### config.mk
export PLATFORM = asap7
export DESIGN_NAME = bcp_implication_dispatcher_flat
export DESIGN_NICKNAME = d
export VERILOG_FILES = /design/src/rtl/bcp_implication_dispatcher_if.sv /design/src/rtl/bcp_implication_dispatcher.sv /design/src/flat_wrapper.sv
export SDC_FILE = /design/constraint.sdc
export NUM_CORES = 1
export LEC_CHECK = 0
export ABC_AREA = 0
export BUFFER_PORTS_ARGS = -buffer_cell BUFx4_ASAP7_75t_R
export CAP_MARGIN = 15
export CORE_ASPECT_RATIO = 2
export CORE_MARGIN = 1.2
export CORE_UTILIZATION = 30
export CORNER = TC
export DETAILED_ROUTE_END_ITERATION = 6
export GPL_ROUTABILITY_DRIVEN = 0
export GPL_TIMING_DRIVEN = 0
export HOLD_SLACK_MARGIN = 15.0
export PLACE_DENSITY = 0.59
export SYNTH_ARGS = -nofsm -noshare
export SYNTH_HDL_FRONTEND = slang
export SYNTH_SLANG_ARGS = --single-unit
### constraint.sdc
# times in ps, capacitances in fF
create_clock -name clock -period 585 [get_ports clock]
set_input_delay 117 -clock clock [delete_from_list [all_inputs] [get_ports clock]]
set_output_delay 117 -clock clock [all_outputs]
set_load 1 [all_outputs]
### src/rtl/bcp_implication_dispatcher_if.sv
// Port bundle between the BCP implication dispatcher, the result FIFO and the assignment unit.
// Handshake: an implication transfers on a rising clock edge where imp_valid && imp_ready;
// imp_valid is never withdrawn and imp_clause never changes until that transfer happens.
interface bcp_implication_dispatcher_if #(
    parameter int data_width = 32,
    parameter int idx_width  = 8
);
    logic                  dispatch_en;
    logic                  fifo_empty;
    logic [data_width-1:0] fifo_dataout;
    logic                  fifo_read;
    logic                  conflict;
    logic                  imp_valid;
    logic                  imp_ready;
    logic [idx_width-1:0]  imp_clause;
    logic [7:0]            imp_count;
    logic                  dispatch_busy;
    logic                  dispatch_done;
    logic                  aborted;
    logic [2:0]            dbg_state;

    modport master (
        input  dispatch_en, fifo_empty, fifo_dataout, conflict, imp_ready,
        output fifo_read, imp_valid, imp_clause, imp_count,
               dispatch_busy, dispatch_done, aborted, dbg_state
    );

    modport slave (
        output dispatch_en, fifo_empty, fifo_dataout, conflict, imp_ready,
        input  fifo_read, imp_valid, imp_clause, imp_count,
               dispatch_busy, dispatch_done, aborted, dbg_state
    );
endinterface

### src/rtl/bcp_implication_dispatcher.sv
// Pops unit-clause bitmask words from the BCP result FIFO and issues one indexed
// implication request per set bit, lowest index first; a conflict drains the FIFO.
module bcp_implication_dispatcher #(
    parameter int clause_num = 8,
    parameter int data_width = 32,
    parameter int idx_width  = 8
) (
    input logic clock,
    input logic reset,
    bcp_implication_dispatcher_if.master bus
);
    typedef enum logic [2:0] {
        S_IDLE  = 3'd0,
        S_POP   = 3'd1,
        S_LOAD  = 3'd2,
        S_SCAN  = 3'd3,
        S_ISSUE = 3'd4,
        S_FLUSH = 3'd5,
        S_DONE  = 3'd6
    } state_t;

    state_t                 state_q, state_d;
    logic [clause_num-1:0]  mask_q, mask_d;
    logic [idx_width-1:0]   clause_q;
    logic [7:0]             count_q;
    logic                   read_q;
    logic                   done_q;
    logic                   aborted_q;
    logic [idx_width-1:0]   low_idx;
    logic                   handshake;
    logic                   abortable;
    logic                   unused_dataout;

    assign unused_dataout = ^bus.fifo_dataout;
    assign handshake      = (state_q == S_ISSUE) && bus.imp_ready;
    assign abortable      = (state_q == S_POP) || (state_q == S_LOAD) ||
                            (state_q == S_SCAN) || (state_q == S_ISSUE);

    always_comb begin
        low_idx = '0;
        for (int i = clause_num - 1; i >= 0; i--) begin
            if (mask_q[i]) low_idx = idx_width'(i);
        end
    end

    always_comb begin
        state_d = state_q;
        mask_d  = mask_q;
        case (state_q)
            S_IDLE:  if (bus.dispatch_en) state_d = bus.fifo_empty ? S_DONE : S_POP;
            S_POP:   state_d = S_LOAD;
            S_LOAD: begin
                mask_d  = bus.fifo_dataout[clause_num-1:0];
                state_d = S_SCAN;
            end
            S_SCAN: begin
                if (mask_q == '0) state_d = bus.fifo_empty ? S_DONE : S_POP;
                else              state_d = S_ISSUE;
            end
            S_ISSUE: begin
                if (handshake) begin
                    mask_d  = mask_q & ~(clause_num'(1) << clause_q);
                    state_d = S_SCAN;
                end
            end
            S_FLUSH: if (bus.fifo_empty) state_d = S_DONE;
            S_DONE:  state_d = S_IDLE;
            default: state_d = S_IDLE;
        endcase
        // Abort wins over every other transition; a simultaneous handshake is still counted below.
        if (bus.conflict && abortable) begin
            state_d = S_FLUSH;
            mask_d  = '0;
        end
    end

    always_ff @(posedge clock or posedge reset) begin
        if (reset) begin
            state_q   <= S_IDLE;
            mask_q    <= '0;
            clause_q  <= '0;
            count_q   <= '0;
            read_q    <= 1'b0;
            done_q    <= 1'b0;
            aborted_q <= 1'b0;
        end else begin
            state_q <= state_d;
            mask_q  <= mask_d;
            // Flush reads lag the empty flag by a cycle, so one harmless read may hit an empty FIFO.
            read_q  <= (state_d == S_POP) ||
                       ((state_q == S_FLUSH) && (state_d == S_FLUSH) && !bus.fifo_empty);
            done_q  <= (state_q == S_DONE);
            if ((state_q == S_IDLE) && bus.dispatch_en) begin
                count_q   <= '0;
                aborted_q <= 1'b0;
            end
            if ((state_q == S_SCAN) && (state_d == S_ISSUE)) clause_q <= low_idx;
            if (handshake && (count_q != 8'hFF)) count_q <= count_q + 8'd1;
            if (state_q == S_FLUSH) aborted_q <= 1'b1;
        end
    end

    assign bus.fifo_read     = read_q;
    assign bus.imp_valid     = (state_q == S_ISSUE);
    assign bus.imp_clause    = clause_q;
    assign bus.imp_count     = count_q;
    assign bus.dispatch_busy = (state_q != S_IDLE);
    assign bus.dispatch_done = done_q;
    assign bus.aborted       = aborted_q;
    assign bus.dbg_state     = state_q;
endmodule

### src/flat_wrapper.sv
// flat-port wrapper written by rule: the top's interface ports become plain ports
module bcp_implication_dispatcher_flat 
#(
    parameter int clause_num = 8,
    parameter int data_width = 32,
    parameter int idx_width  = 8
)
  (clock, reset, bus_dispatch_en, bus_fifo_empty, bus_fifo_dataout, bus_conflict, bus_imp_ready, bus_fifo_read, bus_imp_valid, bus_imp_clause, bus_imp_count, bus_dispatch_busy, bus_dispatch_done, bus_aborted, bus_dbg_state);
  bcp_implication_dispatcher_if #(.data_width(data_width), .idx_width(idx_width)) bus_i ();
  input logic clock;
  input logic reset;
  input wire logic [$bits(bus_i.dispatch_en)-1:0] bus_dispatch_en;
  input wire logic [$bits(bus_i.fifo_empty)-1:0] bus_fifo_empty;
  input wire logic [$bits(bus_i.fifo_dataout)-1:0] bus_fifo_dataout;
  input wire logic [$bits(bus_i.conflict)-1:0] bus_conflict;
  input wire logic [$bits(bus_i.imp_ready)-1:0] bus_imp_ready;
  output wire logic [$bits(bus_i.fifo_read)-1:0] bus_fifo_read;
  output wire logic [$bits(bus_i.imp_valid)-1:0] bus_imp_valid;
  output wire logic [$bits(bus_i.imp_clause)-1:0] bus_imp_clause;
  output wire logic [$bits(bus_i.imp_count)-1:0] bus_imp_count;
  output wire logic [$bits(bus_i.dispatch_busy)-1:0] bus_dispatch_busy;
  output wire logic [$bits(bus_i.dispatch_done)-1:0] bus_dispatch_done;
  output wire logic [$bits(bus_i.aborted)-1:0] bus_aborted;
  output wire logic [$bits(bus_i.dbg_state)-1:0] bus_dbg_state;
  assign bus_i.dispatch_en = bus_dispatch_en;
  assign bus_i.fifo_empty = bus_fifo_empty;
  assign bus_i.fifo_dataout = bus_fifo_dataout;
  assign bus_i.conflict = bus_conflict;
  assign bus_i.imp_ready = bus_imp_ready;
  assign bus_fifo_read = bus_i.fifo_read;
  assign bus_imp_valid = bus_i.imp_valid;
  assign bus_imp_clause = bus_i.imp_clause;
  assign bus_imp_count = bus_i.imp_count;
  assign bus_dispatch_busy = bus_i.dispatch_busy;
  assign bus_dispatch_done = bus_i.dispatch_done;
  assign bus_aborted = bus_i.aborted;
  assign bus_dbg_state = bus_i.dbg_state;
  bcp_implication_dispatcher #(.clause_num(clause_num), .data_width(data_width), .idx_width(idx_width)) u_core (.clock(clock), .reset(reset), .bus(bus_i));
endmodule
==> results of run 1 <==
worst max path at each step:
stage | startpoint | to | cells after the start
after floorplan | bus_fifo_empty | u_core.bus.imp_clause[1]$_DFFE_PP0P_ | 6
after global placement | bus_imp_ready | u_core.bus.imp_clause[1]$_DFFE_PP0P_ | 6
after detailed placement | bus_imp_ready | u_core.bus.imp_clause[1]$_DFFE_PP0P_ | 6
after CTS | u_core.bus.dbg_state[2]$_DFF_PP0_ | bus_imp_valid | 3
after global routing | u_core.bus.dbg_state[2]$_DFF_PP0_ | bus_imp_valid | 3
final | u_core.bus.dbg_state[2]$_DFF_PP0_ | bus_imp_valid | 3
metrics by stage:
step | setup WS, ps | cells | cell area [sq um]
floorplan | 275 | 206 | 24.5
global placement | 255 | 327 | 30.3
detailed placement | 255 | 327 | 30.3
CTS | 218 | 331 | 30.7
global route | 209 | 331 | 30.7
finish | 218 | 331 | 30.7
area by class of cell:
class | count | area, sq um
tie cells | 30 | 1.31
clock inverters | 1 | 0.0875
flip-flops and latches | 25 | 9.48
plain buffers | 10 | 0.860
clock buffers | 3 | 0.306
inverters | 32 | 1.46
repair buffers | 31 | 3.16
fillers | 414 | 44.1
multi-input cells | 109 | 11.4
well taps | 90 | 2.62
logic make-up after synthesis:
family          synth area share [%]
other cells                    0.376
buf+inv                         9.96
simple gates                    22.4
flops                           40.7
xor+xnor                       0.752
compound gates                  25.8
power groups by stage:
stage / Sequential (uW) / Clock (uW) / Combinational, uW
2_1_floorplan: 88.2 / 0 / 147
3_3_place_gp: 90.9 / 0 / 190
3_5_place_dp: 91.4 / 0 / 191
4_1_cts: 89.8 / 28.5 / 191
5_1_grt: 91.6 / 29.8 / 200
6_report: 89.6 / 27.6 / 190
cell usage after synthesis, types with 2 or more instances:
master	count	share of area, %
INVx1	29	5.5
AO21x1	11	4.1
AND3x1	9	3.4
AND4x1	6	2.6
BUFx2	5	1.6
OA211x2	4	2.0
INVx2	2	0.50
AO32x1	8	4.0
NAND2x1	4	1.5
OR3x1	13	4.9
AO221x1	2	1.3
OR2x2	4	1.5
BUFx3	4	1.5
OA21x2	7	3.1
NOR2x1	6	2.3
AO22x1	10	5.6
OR4x1	3	1.3
AND2x2	8	3.0
DFFASRHQNx1	25	41
OAI21x1	6	3.0
metal layers:
layer | share of wire [%] | GRT usage, % | routed length, um | up-vias
M3 | 57 | 11.5 | 298 | 78
M1 | - | - | - | 718
M5 | 3.4 | 2.09 | 18 | 0
M4 | 6.9 | 1.41 | 36 | 18
M6 | 0 | 0 | 0 | 0
M2 | 33 | 9.48 | 172 | 1007
M7 | 0 | 0 | 0 | -
worst register-to-register path, delay by kind of cell, from the launching register on:
kind / cells / stage delay (ps)
and+or+nand+nor: 2 / 82
DFF: 1 / 78
AOI/OAI and AO/OA: 2 / 62
buffers and inverters: 1 / 38
sequential cells by signal, summed over array words and instances (netlist names):
register	count
u_core.bus.fifo_read	1
u_core.bus.imp_count	8
u_core.bus.aborted	1
u_core.bus.dbg_state	3
u_core.mask_q	8
u_core.bus.dispatch_done	1
u_core.bus.imp_clause	3
==> key figures, run 1 <==
Route
  • DRC: 0
  • WL final: between 500 and 600 um
  • Vias: 1821
  • Drt initial violations: 51
  • Avg WL per Cell: 1.59 um
  • TritonRoute pass-1 iters: 4
  • Final ANT Viol Nets: 0
  • Vias per Instance: 5.50

STA
  • Worst-Margin Slew: 219 ps
  • RSZ-0062 raised after global routing: false
  • Setup TNS: 0 ps
  • Final setup fails: 0
  • Tmin final: ~370 ps
  • Final hold vios: 0
  • Setup Skew: 3.11 ps
  • FMAX: about 2700 MHz
  • Final period util: 62.7%
  • Max-slew violations: 0
  • Relative slew slack: between 30% and 40%
  • Worst Hold Slack: 55.5 ps

Pwr
  • Sw frac: 41.4%
  • VDD IR max: 1740 uV
  • LEAKAGE: 0.0214 uW
  • Design Power: approximately 310 uW
  • Cell internal pwr: roughly 180 uW
  • PD cells: around 10000 nW/um^2
  • P_sw: 127 uW
  • Seq pwr share: between 20% and 30%
  • Comb pwr share: between 60% and 70%
  • Clk pwr share: 9.0%

Synthesis
  • Synth Register Bits: 25
  • FFs w/ async S/R, synth: 100%
  • Mapped Avg Cell Area: 0.131 sq um
  • Top_reg_cell synth: DFFASRHQNx1
  • Synth Cell Area: 23.3 sq um
  • Synth cell types: 32
  • Syn. warnings: 1
  • Cells after Synth: 178
  • Post-synthesis sequential area ratio: about two fifths

Worst setup path
  • Slowest Stage Delay on Critical Path: 81 ps
  • Crit path buffers/inverters: 2
  • Crit-path cells: BUFx3, NOR2x1, BUFx4
  • Critical path endpoint category: output pin
  • Startpoint class of the critical path: flop
  • Worst r2r src: u_core.bus.dbg_state[0]$_DFF_PP0_
  • Top delay family on crit path: flip-flops
  • Crit Path Class: flop to output pin
  • R2R Path End: u_core.bus.imp_clause[1]$_DFFE_PP0P_
  • Reg2Reg Setup Slack: 309 ps
  • Critical Path RT: 468 ps
  • Crit path max fanout: 10
  • Worst EP arrival: 250 ps
  • Critical path's slowest cell: DFFASRHQNx1
  • Reg2Reg Depth: 5

Place
  • Hpwl dp: 420 um
  • Port Buffers: 31

CTS
  • CTS sink count: 25
  • TritonCTS Buffers: 3
  • Setup Buffers After CTS: 0
  • Post-CTS Hold Fix Bufs: 0
  • PostCTS Resize Cnt: 0
  • CTS root buf: BUFx4
  • Clock Latency Late Sink: 56 ps
  • H-tree depth: 1
  • Max clock buf depth: 2
  • CTS tree: done
  • CTS clk-pin slew, worst paths: 29 ps

Global route
  • First-pass GRT wire length: about 840 um
  • Vias in the first global route: 1755
  • Largest net degree at the start of global routing: 26
  • GRT overflow: 0
  • GRT Util Overall: 5.10%

Hold path
  • Hold WC Path Type: flop to flop
  • Hold Crit Start: u_core.bus.aborted$_DFFE_PP0P_
  • Hold endpoint: u_core.bus.aborted$_DFFE_PP0P_
  • Hold path depth: 1

Run
  • Max-cap violations: 0

Final layout
  • Share of layout cells above drive strength 1: 30.3%
  • Synth-to-layout area growth: 31.8%
  • Most common cell after layout, fill and taps aside: BUFx4
  • N_diodes: 0
  • Final Util: 41.0%
  • Commonest cells after routing, fill and taps aside: 34 x BUFx4, 29 x INVx1, 25 x DFFASRHQNx1, 25 x TIEHIx1, 13 x OR3x1
  • Post-layout nets: 280

Die
  • IO Count: 62
  • Die area: roughly 130 sq um
  • Cell row count: 45
  • Area of the core: 74.8 sq um
  • Die span in y: 14.9 um
  • Initial Util: 31.1%
  • Die Width: 8.63 um

Outcome
  • Outcome: finished clean
Power figures use the tool's default switching activity.
==> run 2, diff against run 1 <==
--- a/config.mk
+++ b/config.mk
@@ -16,7 +16,7 @@
 export GPL_ROUTABILITY_DRIVEN = 0
 export GPL_TIMING_DRIVEN = 0
 export HOLD_SLACK_MARGIN = 15.0
-export PLACE_DENSITY = 0.59
+export PLACE_DENSITY = 0.61
 export SYNTH_ARGS = -nofsm -noshare
 export SYNTH_HDL_FRONTEND = slang
 export SYNTH_SLANG_ARGS = --single-unit
==> constraint.sdc (replaced) <==
# times in ps, capacitances in fF
create_clock -name clock -period 330 [get_ports clock]
set_input_delay 66 -clock clock [delete_from_list [all_inputs] [get_ports clock]]
set_output_delay 66 -clock clock [all_outputs]
set_load 1 [all_outputs]
==> run 2 against run 1 <==
Sequential share of layout area unchanged. Setup slack got worse by 200 ps. Largest power group unchanged. First-iteration DRC count decreased by 49%. Die area unchanged. Critical endpoint unchanged. Total power increased by 78%.
==> key figures, run 2 (synthesized netlist as in run 1, its figures left out) <==
Outcome
  • Outcome: finished clean

Worst setup path
  • Reg2Reg Setup Slack: 55 ps (-255 ps)
  • Startpoint class of the critical path: flop
  • Crit Path Class: flop to output pin
  • Slowest Stage Delay on Critical Path: 82 ps (about the same)
  • Critical path endpoint category: output pin
  • Critical Path RT: 264 ps (-204 ps)
  • R2R Path End: u_core.bus.imp_clause[1]$_DFFE_PP0P_
  • Crit path max fanout: 10 (unchanged)
  • Worst r2r src: u_core.bus.dbg_state[0]$_DFF_PP0_
  • Crit path buffers/inverters: 2 (unchanged)
  • Critical path's slowest cell: DFFASRHQNx1
  • Reg2Reg Depth: 5 (unchanged)
  • Top delay family on crit path: flip-flops
  • Crit-path cells: BUFx3, NOR2x1, BUFx4
  • Worst EP arrival: 250 ps (about the same)

Place
  • Hpwl dp: 422 um (+0.33%)
  • DP Cell Count: 327 (unchanged)
  • Cell Area, Placed: 30.3 sq um (unchanged)
  • Port Buffers: 31 (unchanged)

CTS
  • Post-CTS Hold Fix Bufs: 0 (unchanged)
  • Max clock buf depth: 2 (unchanged)
  • H-tree depth: 1 (unchanged)
  • CTS sink count: 25 (unchanged)
  • TritonCTS Buffers: 3 (unchanged)
  • CTS root buf: BUFx4
  • CTS tree: done
  • PostCTS Resize Cnt: 0 (unchanged)
  • Setup Buffers After CTS: 0 (unchanged)
  • CTS clk-pin slew, worst paths: 29 ps (about the same)
  • Clock Latency Late Sink: 56 ps (about the same)

Die
  • IO Count: 62 (unchanged)
  • Die span in y: 14.9 um (unchanged)
  • Die Width: 8.63 um (unchanged)
  • Initial Util: 31.1% (unchanged)
  • Die area: 128 sq um (unchanged)
  • Cell row count: 45 (unchanged)
  • Area of the core: 74.8 sq um (unchanged)

Route
  • DRC: 0 (unchanged)
  • TritonRoute pass-1 iters: 4 (unchanged)
  • M4 wire length: 35 um (-2.8%)
  • Final ANT Viol Nets: 0 (unchanged)
  • Avg WL per Cell: 1.58 um (-0.57%)
  • Vias: 1842 (+1.2%)
  • WL final: 522 um (-0.57%)
  • Drt initial violations: 26 (-49%)
  • WL M2: 164 um (-4.7%)
  • Vias per Instance: 5.56 (+1.2%)
  • M3 WL post-DR: 299 um (+0.34%)

STA
  • Relative slew slack: 31.5% (-0.057 points)
  • RSZ-0062 raised after global routing: false
  • Tmin final: 316 ps
  • Max-slew violations: 0 (unchanged)
  • Final hold vios: 0 (unchanged)
  • Final setup fails: 0 (unchanged)
  • Setup TNS: 0 ps (unchanged)
  • FMAX: 3170 MHz
  • Final period util: about 96%
  • Worst-Margin Slew: 219 ps (+0.184 ps)
  • Setup Skew: 3.85 ps (+0.736 ps)

Pwr
  • Seq pwr share: 29.2% (about the same)
  • Cell internal pwr: 319 uW (+77%)
  • Sw frac: 41.4% (+0.086 points)
  • P_sw: 226 uW (+78%)
  • LEAKAGE: 0.0214 uW (unchanged)
  • VDD IR max: 3680 uV (+110%)
  • Comb pwr share: 62.0% (+0.2 points)
  • Clk pwr share: 8.8% (-0.2 points)
  • PD cells: 17800 nW/um^2 (+78%)

Final layout
  • Design Area, Final: 30.7 sq um (unchanged)
  • N_diodes: 0 (unchanged)
  • Post-layout nets: 280 (unchanged)
  • Share of layout cells above drive strength 1: 30.3% (unchanged)
  • # fillers: 440 (+6.3%)
  • Most common cell after layout, fill and taps aside: BUFx4
  • Commonest cells after routing, fill and taps aside: 34 x BUFx4, 29 x INVx1, 25 x DFFASRHQNx1, 25 x TIEHIx1, 13 x OR3x1
  • Synth-to-layout area growth: 31.8% (unchanged)
  • Post-Layout Cell Count: 331 (unchanged)

Hold path
  • Hold WC Path Type: input port to flop
  • Hold path depth: 2 (+1)
  • Hold endpoint: u_core.mask_q[6]$_DFFE_PP0P_
  • Hold Crit Start: bus_fifo_dataout[6]

Global route
  • Largest net degree at the start of global routing: 26 (unchanged)
  • Vias in the first global route: 1801 (+2.6%)
  • First-pass GRT wire length: 839 um (-0.59%)
  • GRT overflow: 0 (unchanged)
  • GRT Util Overall: 5.07% (-0.027 points)

Run
  • Max-cap violations: 0 (unchanged)
run 2: worst reg2reg max path, stage by stage (launching register included):
cell         delay (ps)
DFFASRHQNx1          78
BUFx3                38
AND2x2               28
AO222x2              51
OR5x1                53
OAI21x1              11
run 2: cell type report:
type                       instances  area (sq um)  area share [%]
buffer                            10         0.860            2.80
clock inverter                     1        0.0875           0.285
inverter                          32          1.46            4.75
timing repair buffer              31          3.16            10.3
tie                               30          1.31            4.28
sequential                        25          9.48            30.9
multi-input combinational        109          11.4            37.1
tap                               90          2.62            8.56
clock buffer                       3         0.306           0.998
run 2: worst max-delay path by stage:
stage | to | slack (ps) | cells after the start | start
floorplan | u_core.bus.imp_clause[1]$_DFFE_PP0P_ | 66 | 5 | u_core.bus.dbg_state[0]$_DFF_PP0_
finish | bus_imp_valid | 14 | 3 | u_core.bus.dbg_state[2]$_DFF_PP0_
global placement | u_core.bus.imp_clause[1]$_DFFE_PP0P_ | 52 | 6 | bus_imp_ready
global route | bus_imp_valid | 4 | 3 | u_core.bus.dbg_state[2]$_DFF_PP0_
CTS | bus_imp_valid | 14 | 3 | u_core.bus.dbg_state[2]$_DFF_PP0_
detailed placement | u_core.bus.imp_clause[1]$_DFFE_PP0P_ | 53 | 6 | bus_imp_ready
run 2: layer usage:
layer,track usage (%),share of wire [%]
M4,1.26,6.7
M5,2.25,4.4
M3,11.8,57
M6,0,0
M2,8.98,31
M7,0,0
run 2: power by group through the flow:
stage	combinational (uW)	sequential, uW	clock, uW
finish	338	159	48.0
global route	355	162	51.5
CTS	340	160	49.5
detailed placement	339	162	0
global placement	338	162	0
floorplan	261	156	0
run 2: stage by stage:
| step | worst slack (ps) | power (uW) | hold WS [ps] | util [%] |
|---|---|---|---|---|
| 6_report | 14.2 | 545 | 33.2 | 41.0 |
| 5_1_grt | 4.31 | 568 | 30.9 | 41.0 |
| 4_1_cts | 13.8 | 550 | 32.1 | 41.0 |
| 3_5_place_dp | 53.3 | 501 | 57.2 | 40.5 |
| 3_3_place_gp | 51.8 | 499 | 57.9 | 40.5 |
| 2_1_floorplan | 65.9 | 418 | 54.9 | - |
